[src/rtl/sr_display_receiver.sv]
// Serial-to-parallel receiver for the 7-segment shift-register link.
// Oversamples sr_data/sr_clk/sr_latch, captures frames, decodes hex digits.
module sr_display_receiver #(
   parameter int NUM_7_SEG_DISPLAYS = 5,
   parameter int SYNC_STAGES        = 2
) (
   input  logic                              clk,
   input  logic                              rst_n,
   input  logic                              i_sr_data,
   input  logic                              i_sr_clk,
   input  logic                              i_sr_latch,
   output logic [8*NUM_7_SEG_DISPLAYS-1:0]   o_frame,
   output logic [4*NUM_7_SEG_DISPLAYS-1:0]   o_digits,
   output logic [NUM_7_SEG_DISPLAYS-1:0]     o_digit_valid,
   output logic [NUM_7_SEG_DISPLAYS-1:0]     o_minus,
   output logic                              o_valid,
   input  logic                              i_ready,
   output logic                              o_frame_error,
   output logic                              o_overrun
);

   localparam int N  = NUM_7_SEG_DISPLAYS;
   localparam int FW = 8 * N;
   localparam int CW = $clog2(FW + 2);

   // Result layout: {minus, digit_valid, digit[3:0]}
   function automatic logic [5:0] f_dec(input logic [6:0] seg);
      logic [5:0] r;
      r = '0;
      case (seg)
         7'h3F: r = 6'h10;
         7'h06: r = 6'h11;
         7'h5B: r = 6'h12;
         7'h4F: r = 6'h13;
         7'h66: r = 6'h14;
         7'h6D: r = 6'h15;
         7'h7D: r = 6'h16;
         7'h07: r = 6'h17;
         7'h7F: r = 6'h18;
         7'h6F: r = 6'h19;
         7'h77: r = 6'h1A;
         7'h7C: r = 6'h1B;
         7'h39: r = 6'h1C;
         7'h5E: r = 6'h1D;
         7'h79: r = 6'h1E;
         7'h71: r = 6'h1F;
         7'h40: r = 6'h20;
         default: r = '0;
      endcase
      return r;
   endfunction

   logic [SYNC_STAGES-1:0] r_sd;
   logic [SYNC_STAGES-1:0] r_sc;
   logic [SYNC_STAGES-1:0] r_sl;
   logic                   r_sc_h;
   logic                   r_sl_h;
   logic [FW-1:0]          r_shreg;
   logic [CW-1:0]          r_cnt;

   logic                   w_data;
   logic                   w_shift;
   logic                   w_latch;
   logic                   w_load;
   logic [FW-1:0]          w_shreg_nxt;
   logic [CW-1:0]          w_cnt_nxt;
   logic [4*N-1:0]         w_digits;
   logic [N-1:0]           w_dv;
   logic [N-1:0]           w_minus;

   assign w_data  = r_sd[SYNC_STAGES-1];
   assign w_shift = r_sc[SYNC_STAGES-1] & ~r_sc_h;
   assign w_latch = r_sl[SYNC_STAGES-1] & ~r_sl_h;

   // A coincident shift is applied before the latch looks at shreg/count
   always_comb begin
      w_shreg_nxt = r_shreg;
      w_cnt_nxt   = r_cnt;
      if (w_shift) begin
         w_shreg_nxt = {r_shreg[FW-2:0], w_data};
         if (r_cnt != CW'(FW + 1))
            w_cnt_nxt = r_cnt + 1'b1;
      end
   end

   assign w_load = w_latch & (w_cnt_nxt == CW'(FW));

   always_comb begin
      w_digits = '0;
      w_dv     = '0;
      w_minus  = '0;
      for (int k = 0; k < N; k++)
         {w_minus[k], w_dv[k], w_digits[4*k +: 4]} =
            f_dec(w_shreg_nxt[8*k +: 7]);
   end

   always_ff @(posedge clk or negedge rst_n) begin
      if (!rst_n) begin
         r_sd          <= '0;
         r_sc          <= '0;
         r_sl          <= '0;
         r_sc_h        <= 1'b0;
         r_sl_h        <= 1'b0;
         r_shreg       <= '0;
         r_cnt         <= '0;
         o_frame       <= '0;
         o_digits      <= '0;
         o_digit_valid <= '0;
         o_minus       <= '0;
         o_valid       <= 1'b0;
         o_frame_error <= 1'b0;
         o_overrun     <= 1'b0;
      end else begin
         r_sd          <= {r_sd[SYNC_STAGES-2:0], i_sr_data};
         r_sc          <= {r_sc[SYNC_STAGES-2:0], i_sr_clk};
         r_sl          <= {r_sl[SYNC_STAGES-2:0], i_sr_latch};
         r_sc_h        <= r_sc[SYNC_STAGES-1];
         r_sl_h        <= r_sl[SYNC_STAGES-1];
         r_shreg       <= w_shreg_nxt;
         r_cnt         <= w_latch ? '0 : w_cnt_nxt;
         o_frame_error <= w_latch & ~w_load;
         o_overrun     <= w_load & o_valid & ~i_ready;
         if (w_load) begin
            o_frame       <= w_shreg_nxt;
            o_digits      <= w_digits;
            o_digit_valid <= w_dv;
            o_minus       <= w_minus;
            o_valid       <= 1'b1;
         end else if (o_valid && i_ready) begin
            o_valid <= 1'b0;
         end
      end
   end

endmodule
[config.mk]
export PLATFORM = ihp-sg13g2
export DESIGN_NAME = sr_display_receiver
export DESIGN_NICKNAME = d
export VERILOG_FILES = /design/src/rtl/sr_display_receiver.sv
export SDC_FILE = /design/constraint.sdc
export NUM_CORES = 1
export LEC_CHECK = 0
export ABC_AREA = 0
export BUFFER_PORTS_ARGS = -buffer_cell sg13g2_buf_2
export CORE_AREA = 20 20 196 286
export CTS_BUF_LIST = sg13g2_buf_8
export CTS_CLUSTER_SIZE = 4
export DETAILED_ROUTE_END_ITERATION = 16
export DIE_AREA = 0 0 216 306
export PLACE_DENSITY = 0.56
export SLEW_MARGIN = 30
export SYNTH_ARGS = -nofsm -noshare
export SYNTH_HDL_FRONTEND = slang
export SYNTH_SLANG_ARGS = --single-unit
export TNS_END_PERCENT = 30
[constraint.sdc]
create_clock -name clk -period 2 [get_ports clk]
set_input_delay 0.1 -clock clk [delete_from_list [all_inputs] [get_ports clk]]
set_output_delay 0.1 -clock clk [all_outputs]
set_load 0.02 [all_outputs]
After elaboration in Yosys (flattened, before gate mapping). Cells that the tools add are included.

Bits in registers: 127. Latch bits: 0. RAM bits: 0. ROM bits: 0. Input bits: 6. Output and inout bits: 73. Word-level logic and storage cells: 125. Memories kept: 0.

Add/subtract/negate cells: 1. Multipliers: 0. Divide/modulo/power cells: 0. Order comparisons: 0. Equal/unequal tests: 87. Shifts and indexed selects: 0. Multiplexer cells: 11. Bitwise operators: 10. Reductions and logical operators: 2.

Operators by type and width (number): 6-bit case mux with 17 select lines (5); 7-bit == test, second input constant (65); 7-bit by 3-bit == test with 1-bit output, second input constant (10); 7-bit by 6-bit == test with 1-bit output, second input constant (10); 40-bit 2-to-1 mux (1); 6-bit 2-to-1 mux (3); 6-bit by 1-bit adder with 6-bit output, second input constant (1); 1-bit AND (6); 6-bit == test, second input constant (1); 6-bit inequality test, second input constant (1); 1-bit NOT (4); 1-bit 2-to-1 mux (2); 2-bit nonzero test (1); 1-bit logical AND (1).

Longest topological paths before layout. Gate-level depths: netlist (run 1).

Depth in word-level cells: 7. Depth in mapped cells: 11. Depth with buffers taken out: 9.

Worst setup path after synthesis (run 1). OpenSTA, ideal clock, no wires.

Kind: register to register. From: reg r_sc[1]. To: reg o_digits[4]. Library setup time: 0.122 ns. Data arrival time: 1.213 ns. Slack: 0.665 ns. Stages on the path, launching flop included: 10. Buffers on the path: 3. Period minus slack after synthesis: 1.335 ns. Cell sequence: dfrbpq_1 -> buf_16 -> nor2b_2 -> buf_8 -> mux2_1 -> buf_2 -> and4_1 -> o21ai_1 -> nand4_1 -> mux2_1.

Word-level cells in the longest chain between the ends: 4. Elaborated cells between the ends (all ways): 23.

Ends and longest elaborated chain: start: declaration (RTL line 54) `logic [SYNC_STAGES-1:0] r_sc;`; start signal: assignment (RTL line 115) `r_sc <= {r_sc[SYNC_STAGES-2:0], i_sr_clk};`; 1-bit AND * (RTL line 72) `assign w_shift = r_sc[SYNC_STAGES-1] & ~r_sc_h;`; 40-bit 2-to-1 mux * (RTL line 79) `if (w_shift) begin`; net w_shreg_nxt[11] (RTL line 65) `logic [FW-1:0] w_shreg_nxt;`; 7-bit == test, or another cell as far along (RTL line 30) `case (seg)`; 6-bit case mux with 17 select lines * (RTL line 30); end signal: assignment (RTL line 125) `o_digits <= w_digits;`; end: declaration (RTL line 13) `output logic [4*NUM_7_SEG_DISPLAYS-1:0] o_digits,`.

Mark *: on every way through the listed nets, which the timed path passes. The rest lies on a longest branch. A chain may end at the register's enable or synchronous reset.

Final worst setup path (run 1).
From: reg r_sc[1]. To: reg o_digits[8].

Word-level cells in the longest chain between the ends: 4. Elaborated cells between the ends (all ways): 23.

Ends and longest elaborated chain (RTL line): 1-bit AND * (72); 40-bit 2-to-1 mux or 6-bit 2-to-1 mux (tied branches) (79); 7-bit == test, or another cell as far along (30); 6-bit case mux with 17 select lines or 1-bit AND (tied branches) (30, 86).

Every way passes the cells marked *; elsewhere a longest branch is shown, timed or not.

==> impl_summary.txt, run 1 <==
----------------------------------------------------
[Run status]
  Outcome ... finished with violations
  Violated checks ... max-fanout violations

[Final layout]
  Most common cell after layout, fill and taps aside ... dfrbpq_1
  Most frequent cells in the layout ... dfrbpq_1 (127), buf_2 (92), nand2_1 (84), buf_1 (78), o21ai_1 (73)
  Ant diodes ... 0
  Total area of multi-input combinational cells ... roughly 0.0063 mm^2
  Total number of nets in the final design ... 1014
  Growth of design area from synthesis to finish ... 13.5%
  Fraction of final layout cells with drive strength greater than 1 ... 0.159
  Number of fill cells ... between 3000 and 4000
  Cell Count, Final, Fillers Out ... a little over 1000
  Reg area ... around 0.0062 mm^2

[Timing]
  Final number of max-transition violations ... 0
  Worst slew margin relative to its limit ... 0.888
  RSZ-0062 raised after global routing ... no
  Clock skew ... approximately 0.0051 ns
  Slew at the pin closest to its max-slew limit ... 0.282 ns
  Final setup violating endpoints ... 0
  Pins over their fanout limit ... 1
  Period utilisation layout ... 0.871
  Final period demand of the worst path ... around 1.7 ns
  Highest clock rate ... roughly 570 MHz
  Final count of hold timing violations ... 0
  Fin Setup TNS ... 0 ns

[Die]
  Ports placed on the boundary ... just under 80
  Die Wd ... between 200 and 250 um
  Row Count ... 69
  Vertical die dimension ... between 300 and 400 um
  Die area ... roughly 0.066 mm^2
  Core outline area ... 0.0458 mm^2
  Well-tap cell count ... 0
  Initial core utilization ... 0.298

[Logic synthesis]
  Largest family of logic cells by synthesized area ... simple AND/OR/NAND/NOR gates
  Mean instance size in the synthesized netlist ... 16.0 um^2
  FF+latch count, synth ... approximately 130
  Cell area after synthesis ... approximately 0.014 mm^2
  Fraction of the yosys area taken by sequential cells ... 0.455
  Compound-gate portion of the synthesized area ... 0.121
  Number of nets in the synthesized netlist ... 862
  Post-Syn Instances ... ~860
  Simple-gate area share of the yosys netlist ... 0.242
  Mux share of post-synthesis cell area ... 0.0918
  Predominant post-synthesis flop cell ... dfrbpq_1
  Yosys warns ... 1
  Distinct cell type count after synthesis ... 39
  Xor/xnor cell area share of the yosys netlist ... 0.00425

[Place]
  Count of input and output buffers ... a little under 80
  Final RePlAce weighted congestion ... 0.503
  Post-Place Cells ... 952
  Post-detailed-placement half-perimeter wirelength ... 22600 um

[Flow run]
  Total of max-cap violations ... 0

[Routing]
  Number of design rule violations left after detail routing ... 0
  Routed length per instance ... just under 30 um
  Vias per inst ... 6.65
  Starting DRC count in detailed routing ... roughly 360
  Wirelength, routed ... a little under 30000 um
  Number of detailed-routing iterations run before antenna repair ... 4
  Final antenna-violating net count ... 0
  Via count ... about 6700

[Clock tree]
  Clock tree from TritonCTS ... done
  Clock edge transition at the registers on the reported setup and hold paths ... 0.02 ns
  H-Tree Level Count ... 5
  Number of clock sinks seen by CTS ... 127
  Root Driver ... buf_8
  Total CTS buffers ... 49
  Buffers from clock root to sink, at most ... 3
  Setup bufs post-CTS ... 0
  Worst-Skew Late Latency ... between 0.3 and 0.4 ns

[Hold path]
  Terminating pin of the worst hold path ... r_sl[1]$_DFF_PN0_
  HP Start ... r_sl[0]$_DFF_PN0_
  Hold Path Stages ... 0
  Class of the worst hold path ... reg -> reg

[Power]
  Total leakage power ... between 1500 and 2000 nW
  Peak VDD IR ... approximately 6 mV
  Power per unit of standard cell area ... ~440 mW/mm^2

[Worst setup path]
  Critical R2R Capture ... o_digits[8]$_DFFE_PN0P_
  Worst EP required ... between 2 and 2.5 ns
  Flop2flop setup slack ... between 0.2 and 0.3 ns
  Signal arrival time at the worst endpoint ... 1.92 ns
  Classification of the worst setup path ... reg -> reg
  Depth of the worst register-to-register path ... 10
  Maximum fanout along the worst path ... 8
  Crit end category ... register
  Worst reg2reg path startpoint ... r_sc[1]$_DFF_PN0_
  Sort of element at the start of the critical path ... register

[GRT]
  Via count of the first global-routing pass ... 6707
  Overflow left after global routing ... 0
  Overall global routing resource usage ... 0.0591
  Number of antenna violations at the first check in global routing ... 0
  First-pass GRT wire length ... 45400 um
  Maximum number of pins on one net before global-route repair ... 17

----------------------------------------------------
-- how the worst max path moves through the flow --
stage,slack (ns),endpoint,startpoint,cells after the start
6_report,0.26,o_digits[8]$_DFFE_PN0P_,r_sc[1]$_DFF_PN0_,10
2_1_floorplan,0.66,o_digits[4]$_DFFE_PN0P_,r_sc[1]$_DFF_PN0_,9
5_1_grt,0.1,o_digit_valid[4]$_DFFE_PN0P_,r_sc[1]$_DFF_PN0_,11
4_1_cts,0.23,o_frame[34]$_DFFE_PN0P_,r_sc[1]$_DFF_PN0_,7
3_5_place_dp,0.24,o_frame[34]$_DFFE_PN0P_,r_sc[1]$_DFF_PN0_,7
3_3_place_gp,0.28,o_frame[32]$_DFFE_PN0P_,r_sc[1]$_DFF_PN0_,7
-- metrics by stage --
step | setup slack [ns] | total power, mW | hold slack [ns] | area [um^2] | utilization
after global routing | 0.0979 | 7.11 | 0.192 | 15500 | 0.339
after CTS | 0.225 | 6.91 | 0.00566 | 15500 | 0.338
after detailed placement | 0.237 | 4.23 | 0.185 | 14300 | 0.311
after floorplan | 0.665 | 4.08 | 0.132 | 13700 | -
after global placement | 0.283 | 4.24 | 0.184 | 14300 | 0.311
final | 0.257 | 6.86 | 0.191 | 15500 | 0.339
-- report_power, final --
group | total, mW | internal [mW] | switching (mW)
Sequential | 3.64 | 3.56 | 0.0805
Combinational | 0.570 | 0.216 | 0.354
Clock | 2.65 | 1.79 | 0.857
Total | 6.86 | 5.57 | 1.29
-- flip-flops by register name, indices dropped and copies added (netlist names), 5 cells and up --
signal / flops
o_frame: 40
o_digits: 20
o_digit_valid: 5
o_minus: 5
r_cnt: 6
r_shreg: 40
-- logic make-up after synthesis --
logic type | count (synthesis)
compound gates | 165
xor+xnor | 4
buf+inv | 128
flops | 127
mux | 69
simple gates | 363
-- cell type report --
class | instances | share of cell area
clock buffer | 49 | 0.0745
clock inverter | 1 | 0.000351
multi-input combinational | 601 | 0.405
sequential | 127 | 0.401
timing repair buffer | 180 | 0.101
inverter | 49 | 0.0172
-- per-layer routing --
metal / wire [um] / part of all wire / GRT usage
Metal2: 16100 / 0.55 / 0.159
Metal3: 11700 / 0.40 / 0.0841
Metal4: 1420 / 0.049 / 0.00234
Metal5: 0 / 0 / 0
-- cell usage after synthesis, types with 6 or more instances --
cell / number / share of area
a221oi_1: 11 / 0.012
and2_1: 27 / 0.018
and4_1: 6 / 0.0064
nand3b_1: 16 / 0.015
nor2b_1: 23 / 0.015
inv_1: 49 / 0.020
mux2_1: 67 / 0.089
a22oi_1: 24 / 0.019
a21oi_1: 41 / 0.027
buf_8: 8 / 0.014
nand2b_1: 25 / 0.017
buf_2: 10 / 0.0066
buf_4: 8 / 0.0085
nand4_1: 25 / 0.020
nor4_1: 11 / 0.0088
a21o_1: 15 / 0.014
nor2_1: 51 / 0.027
nand2_1: 84 / 0.045
buf_1: 50 / 0.027
nand3_1: 38 / 0.025
and3_1: 6 / 0.0056
o21ai_1: 73 / 0.048
nor3_1: 27 / 0.018
dfrbpq_1: 127 / 0.46
-- timing repair --
| action | in CTS | in global routing |
|---|---|---|
| hold buffers | 4 | 1 |
| setup endpoints to repair | 0 | 0 |
| hold endpoints to repair | 5 | 1 |
| gates resized for setup | 0 | 0 |
-- critical path, cell delays in order, from the launching register on --
cell and delay [ns]:
dfrbpq_1 0.24, nor2b_2 0.23, buf_2 0.18, buf_8 0.10
buf_1 0.15, nand2_1 0.12, a21oi_1 0.20, nand3_1 0.11
o21ai_1 0.10, nor4_1 0.09, o21ai_1 0.08
Note: power is estimated with default switching activity, not from simulation.
==> inputs of run 2 (changes only) <==
--- a/config.mk
+++ b/config.mk
@@ -13,6 +13,7 @@
 export DETAILED_ROUTE_END_ITERATION = 16
 export DIE_AREA = 0 0 216 306
 export PLACE_DENSITY = 0.56
+export REMOVE_ABC_BUFFERS = 1
 export SLEW_MARGIN = 30
 export SYNTH_ARGS = -nofsm -noshare
 export SYNTH_HDL_FRONTEND = slang
==> impl_summary.txt, run 2 (synthesis gave the netlist of run 1 again) <==
----------------------------------------------------
[Run status]
  Outcome ... finished with violations
  Violated checks ... max-fanout violations

[Clock tree]
  Buffers from clock root to sink, at most ... 3 (unchanged)
  Clock tree from TritonCTS ... done
  Total CTS buffers ... 49 (unchanged)
  Root Driver ... buf_8
  Number of clock sinks seen by CTS ... 127 (unchanged)
  CTS-repair resized insts ... 0 (unchanged)
  H-Tree Level Count ... 5 (unchanged)
  Clock edge transition at the registers on the reported setup and hold paths ... 0.03 ns (about the same)
  Worst-Skew Late Latency ... 0.31 ns (about the same)

[Die]
  Core outline area ... 0.0458 mm^2 (unchanged)
  Well-tap cell count ... 0 (unchanged)
  Ports placed on the boundary ... 79 (unchanged)
  Vertical die dimension ... 306 um (unchanged)
  Die Wd ... 216 um (unchanged)
  Initial core utilization ... 0.298 (unchanged)
  Die area ... 0.0661 mm^2 (unchanged)
  Row Count ... 69 (unchanged)

[Hold path]
  Hold Path Stages ... 0 (unchanged)
  Class of the worst hold path ... reg -> reg
  HP Start ... r_sc[0]$_DFF_PN0_
  Terminating pin of the worst hold path ... r_sc[1]$_DFF_PN0_

[Final layout]
  Total number of nets in the final design ... 1010 (-0.39%)
  Growth of design area from synthesis to finish ... 12.8%
  Most frequent cells in the layout ... dfrbpq_1 (127), buf_2 (85), buf_1 (85), nand2_1 (84), o21ai_1 (73)
  Fraction of final layout cells with drive strength greater than 1 ... 0.150 (-0.00934)
  Most common cell after layout, fill and taps aside ... dfrbpq_1
  Core occupancy in the finished layout ... 0.337 (-0.00198)
  Largest registers ranked by flip-flop count ... o_frame (40), r_shreg (40), o_digits (20)
  Ant diodes ... 0 (unchanged)
  Final standard cell area without fillers ... 0.0154 mm^2 (-0.58%)

[Worst setup path]
  Crit end category ... register
  Cell-by-cell trace of the critical path ... buf_1, nand3b_1, nor2_2, a22oi_1, nor2b_1, buf_4, buf_2, nand4_1, o21ai_1
  Critical path's largest stage delay ... 0.26 ns (+0.02 ns)
  Maximum fanout along the worst path ... 8 (unchanged)
  Classification of the worst setup path ... reg -> reg
  Signal arrival time at the worst endpoint ... 1.91 ns (about the same)
  Worst reg2reg path startpoint ... r_sc_h$_DFF_PN0_
  Depth of the worst register-to-register path ... 9 (-1)
  Family of cells with the greatest summed delay on the critical path ... simple AND/OR/NAND/NOR gates
  Combined buffer and inverter count along the critical path ... 3 (unchanged)
  Critical R2R Capture ... o_minus[0]$_DFFE_PN0P_
  Slowest stage cell, crit path ... nor2b_1
  Worst EP required ... 2.17 ns (about the same)
  Sort of element at the start of the critical path ... register
  Flop2flop setup slack ... 0.26 ns (about the same)

[GRT]
  Number of antenna violations at the first check in global routing ... 0 (unchanged)
  Maximum number of pins on one net before global-route repair ... 17 (unchanged)
  Overall global routing resource usage ... 0.0607 (+0.00159)
  First-pass GRT wire length ... 46400 um (+2.2%)
  Overflow left after global routing ... 0 (unchanged)
  Via count of the first global-routing pass ... 6698 (-0.13%)

[Routing]
  Via count ... 6807 (+1.7%)
  Starting DRC count in detailed routing ... 460 (+27%)
  Number of detailed-routing iterations run before antenna repair ... 5 (+1)
  Number of design rule violations left after detail routing ... 0 (unchanged)
  Vias per inst ... 6.79 (+2.1%)
  Final antenna-violating net count ... 0 (unchanged)
  Routed length per instance ... 29.6 um (+2.2%)
  Wirelength, routed ... 29700 um (+1.8%)

[Power]
  Total net switching power ... 1.29 mW (about the same)
  Share of total power in combinational logic ... 0.084 (about the same)
  Total leakage power ... 1970 nW (+0.73%)
  Sw Share ... 0.188 (about the same)
  Internal power of the cells ... 5.56 mW (about the same)
  Power per unit of standard cell area ... 445 mW/mm^2 (+0.52%)
  Peak VDD IR ... 7.01 mV (+19%)
  Relative contribution of the clock network to total power ... 0.385 (about the same)
  Sequential Power Share ... 0.531 (about the same)

[Timing]
  Highest clock rate ... 574 MHz (about the same)
  Final count of hold timing violations ... 0 (unchanged)
  Slew at the pin closest to its max-slew limit ... 0.351 ns (+0.0696 ns)
  Period utilisation layout ... 0.871 (about the same)
  Worst slew margin relative to its limit ... 0.860 (-0.0278)
  RSZ-0062 raised after global routing ... no
  Final number of max-transition violations ... 0 (unchanged)
  Pins over their fanout limit ... 1 (unchanged)
  Final period demand of the worst path ... 1.74 ns (-0.00164 ns)
  Clock skew ... 0.00932 ns (+0.00423 ns)
  Final setup violating endpoints ... 0 (unchanged)

[Place]
  Post-detailed-placement half-perimeter wirelength ... 23200 um (+2.6%)
  Count of input and output buffers ... 78 (unchanged)
  Post-detailed-placement cell area ... 0.0142 mm^2 (-0.52%)
  Final RePlAce weighted congestion ... 0.498 (-0.91%)

[Flow run]
  Total of max-cap violations ... 0 (unchanged)

----------------------------------------------------
## run 2: cell type report
cell class / count / area (um^2)
Multi-Input combinational cell: 601 / 6290
Sequential cell: 127 / 6220
Clock buffer: 49 / 1160
Inverter: 49 / 267
Clock inverter: 1 / 5.44
Timing Repair Buffer: 176 / 1480
Fill cell: 3001 / 30400
## run 2: stage by stage
step                      hold WS (ns)  total power [mW]  setup WS [ns]  setup TNS (ns)  cells
after global placement           0.185              4.23          0.271               0    949
after CTS                        0.192              6.89          0.220               0   1003
final                            0.191              6.86          0.259               0   1003
after global routing             0.192              7.09         0.0334               0   1003
after floorplan                  0.132              4.01         -0.980          -47.98    777
after detailed placement         0.184              4.23          0.242               0    949
## run 2: how the worst max path moves through the flow
stage | startpoint | endpoint | slack [ns] | depth (start not counted)
2_1_floorplan | r_sc[1]$_DFF_PN0_ | o_digit_valid[2]$_DFFE_PN0P_ | -0.98 | 7
3_3_place_gp | r_sc_h$_DFF_PN0_ | o_minus[0]$_DFFE_PN0P_ | 0.27 | 9
3_5_place_dp | r_sc_h$_DFF_PN0_ | o_minus[0]$_DFFE_PN0P_ | 0.24 | 9
4_1_cts | r_sc_h$_DFF_PN0_ | o_minus[0]$_DFFE_PN0P_ | 0.22 | 9
5_1_grt | r_sc_h$_DFF_PN0_ | o_minus[0]$_DFFE_PN0P_ | 0.03 | 9
6_report | r_sc_h$_DFF_PN0_ | o_minus[0]$_DFFE_PN0P_ | 0.26 | 9
## run 2: power by group through the flow
stage | clock [mW] | combinational, mW | sequential, mW
after global routing | 2.81 | 0.633 | 3.65
after floorplan | 0 | 0.328 | 3.68
after global placement | 0 | 0.563 | 3.67
after CTS | 2.68 | 0.568 | 3.64
final | 2.64 | 0.573 | 3.64
after detailed placement | 0 | 0.558 | 3.67
## run 2: layer usage
metal,part of all wire,wire (um),track usage
Metal5,0.00067,20,0
Metal2,0.53,15800,0.162
Metal4,0.061,1810,0.00361
Metal3,0.41,12100,0.0861
## run 2: what timing repair did
action,4_1_cts,5_1_grt
setup buffers,0,0
hold buffers,4,0
endpoints found under the hold margin,5,0
==> inputs of run 3 (changes only) <==
--- a/config.mk
+++ b/config.mk
@@ -13,7 +13,9 @@
 export DETAILED_ROUTE_END_ITERATION = 16
 export DIE_AREA = 0 0 216 306
 export PLACE_DENSITY = 0.56
+export RECOVER_POWER = 100
 export REMOVE_ABC_BUFFERS = 1
+export SETUP_SLACK_MARGIN = 0.02
 export SLEW_MARGIN = 30
 export SYNTH_ARGS = -nofsm -noshare
 export SYNTH_HDL_FRONTEND = slang
==> impl_summary.txt, run 3 (synthesis gave the netlist of run 1 again) <==
----------------------------------------------------
[Die]
  Vertical die dimension ... 306 um (unchanged)
  Die area ... 0.0661 mm^2 (unchanged)
  Die Wd ... 216 um (unchanged)
  Row Count ... 69 (unchanged)
  Initial core utilization ... 0.298 (unchanged)
  Core outline area ... 0.0458 mm^2 (unchanged)
  Well-tap cell count ... 0 (unchanged)
  Ports placed on the boundary ... 79 (unchanged)

[Clock tree]
  Worst-Skew Late Latency ... 0.31 ns (about the same)
  Buffers from clock root to sink, at most ... 3 (unchanged)
  Clock tree from TritonCTS ... done
  Total CTS buffers ... 49 (unchanged)
  Setup bufs post-CTS ... 0 (unchanged)
  Root Driver ... buf_8
  Clock edge transition at the registers on the reported setup and hold paths ... 0.03 ns (about the same)
  Number of clock sinks seen by CTS ... 127 (unchanged)
  H-Tree Level Count ... 5 (unchanged)
  CTS-repair resized insts ... 0 (unchanged)

[Timing]
  Slew at the pin closest to its max-slew limit ... 0.354 ns (+0.00274 ns)
  Worst slew margin relative to its limit ... 0.859 (-0.00109)
  Period utilisation layout ... 0.870 (about the same)
  Final count of hold timing violations ... 0 (unchanged)
  Clock skew ... 0.00970 ns (+0.000384 ns)
  Highest clock rate ... 574 MHz (about the same)
  Pins over their fanout limit ... 1 (unchanged)
  RSZ-0062 raised after global routing ... no
  Final number of max-transition violations ... 0 (unchanged)
  Final setup violating endpoints ... 0 (unchanged)
  Fin Setup TNS ... 0 ns (unchanged)
  Smallest setup slack after layout ... 0.259 ns (+0.000176 ns)
  Worst slack on hold paths ... 0.191 ns (+0.000126 ns)
  Final period demand of the worst path ... 1.74 ns (-0.000176 ns)

[Place]
  Post-Place Setup Slack ... 0.242 ns (unchanged)
  Count of input and output buffers ... 78 (unchanged)
  Post-detailed-placement half-perimeter wirelength ... 23200 um (unchanged)
  Final RePlAce weighted congestion ... 0.498 (unchanged)
  Post-Place Cells ... 949 (unchanged)
  Post-detailed-placement cell area ... 0.0142 mm^2 (unchanged)

[Routing]
  Routed length per instance ... 29.5 um (-0.31%)
  Vias per inst ... 6.75 (-0.50%)
  Number of design rule violations left after detail routing ... 0 (unchanged)
  Final antenna-violating net count ... 0 (unchanged)
  Starting DRC count in detailed routing ... 463 (+0.65%)
  Wirelength, routed ... 29600 um (-0.31%)
  Via count ... 6773 (-0.50%)
  Number of detailed-routing iterations run before antenna repair ... 5 (unchanged)

[Final layout]
  Ant diodes ... 0 (unchanged)
  Core occupancy in the finished layout ... 0.333 (-0.00344)
  Total number of nets in the final design ... 1010 (unchanged)
  Cell Count, Final, Fillers Out ... 1003 (unchanged)
  Fraction of final layout cells with drive strength greater than 1 ... 0.0678 (-0.0818)
  Final standard cell area without fillers ... 0.0153 mm^2 (-1.0%)
  Most common cell after layout, fill and taps aside ... buf_1
  Growth of design area from synthesis to finish ... 11.6%
  Most frequent cells in the layout ... buf_1 (163), dfrbpq_1 (127), nand2_1 (85), o21ai_1 (73), mux2_1 (68)
  Largest registers ranked by flip-flop count ... o_frame (40), r_shreg (40), o_digits (20)

[Power]
  Sequential Power Share ... 0.532 (about the same)
  Sw Share ... 0.188 (-0.000199)
  Power per unit of standard cell area ... 449 mW/mm^2 (+0.96%)
  Overall power consumption ... 6.85 mW (about the same)
  Internal power of the cells ... 5.56 mW (about the same)
  Total net switching power ... 1.29 mW (-0.18%)
  Total leakage power ... 1970 nW (about the same)
  Peak VDD IR ... 7.01 mV (about the same)
  Share of total power in combinational logic ... 0.083 (about the same)
  Relative contribution of the clock network to total power ... 0.385 (about the same)

[GRT]
  Overflow left after global routing ... 0 (unchanged)
  Overall global routing resource usage ... 0.0607 (unchanged)
  First-pass GRT wire length ... 46400 um (unchanged)
  Via count of the first global-routing pass ... 6698 (unchanged)
  Maximum number of pins on one net before global-route repair ... 17 (unchanged)
  Number of antenna violations at the first check in global routing ... 0 (unchanged)

[Worst setup path]
  Maximum fanout along the worst path ... 8 (unchanged)
  Signal arrival time at the worst endpoint ... 1.91 ns (about the same)
  Sort of element at the start of the critical path ... register
  Crit end category ... register
  Worst EP required ... 2.17 ns (about the same)
  Depth of the worst register-to-register path ... 9 (unchanged)
  Critical R2R Capture ... o_minus[0]$_DFFE_PN0P_
  Worst reg2reg path startpoint ... r_sc_h$_DFF_PN0_
  Classification of the worst setup path ... reg -> reg
  Flop2flop setup slack ... 0.26 ns (about the same)

[Flow run]
  Total of max-cap violations ... 0 (unchanged)

[Run status]
  Violated checks ... max-fanout violations
  Outcome ... finished with violations

[Hold path]
  Class of the worst hold path ... reg -> reg
  HP Start ... r_sc[0]$_DFF_PN0_
  Terminating pin of the worst hold path ... r_sc[1]$_DFF_PN0_
  Hold Path Stages ... 0 (unchanged)

----------------------------------------------------
run 3: final cells by class:
type | instances | area, um^2
clock inverters | 1 | 5.44
fillers | 3035 | 30600
clock buffers | 49 | 1160
flip-flops and latches | 127 | 6220
multi-input cells | 601 | 6270
inverters | 49 | 267
repair buffers | 176 | 1340
run 3: what timing repair did:
action	CTS	global route
endpoints found under the hold margin	5	0
hold buffers	4	0
endpoints found under the setup margin	0	0
run 3: power by group through the flow:
| stage | sequential [mW] | clock (mW) | combinational (mW) |
|---|---|---|---|
| final | 3.64 | 2.64 | 0.570 |
| after global routing | 3.65 | 2.81 | 0.629 |
| after CTS | 3.64 | 2.68 | 0.568 |
| after detailed placement | 3.67 | 0 | 0.558 |
| after global placement | 3.67 | 0 | 0.563 |
| after floorplan | 3.68 | 0 | 0.328 |
run 3: metal layers:
| layer | wire, um | GRT usage | vias up |
|---|---|---|---|
| Metal3 | 12100 | 0.0861 | 236 |
| Metal4 | 1600 | 0.00361 | 3 |
| Metal2 | 15900 | 0.162 | 3164 |
| Metal5 | 5 | 0 | - |
| Metal1 | - | - | 3370 |
run 3: worst max path at each step:
| stage | start | endpoint | cells past startpoint |
|---|---|---|---|
| after floorplan | r_sc[1]$_DFF_PN0_ | o_digit_valid[2]$_DFFE_PN0P_ | 7 |
| after global placement | r_sc_h$_DFF_PN0_ | o_minus[0]$_DFFE_PN0P_ | 9 |
| after detailed placement | r_sc_h$_DFF_PN0_ | o_minus[0]$_DFFE_PN0P_ | 9 |
| after CTS | r_sc_h$_DFF_PN0_ | o_minus[0]$_DFFE_PN0P_ | 9 |
| after global routing | r_sc_h$_DFF_PN0_ | o_minus[0]$_DFFE_PN0P_ | 9 |
| final | r_sc_h$_DFF_PN0_ | o_minus[0]$_DFFE_PN0P_ | 9 |
run 3: critical path, stage by stage, from the launching register on:
cell,delay (ns)
dfrbpq_1,0.18
buf_1,0.14
nand3b_1,0.21
nor2_2,0.12
a22oi_1,0.11
nor2b_1,0.26
buf_4,0.23
buf_2,0.17
nand4_1,0.13
o21ai_1,0.07
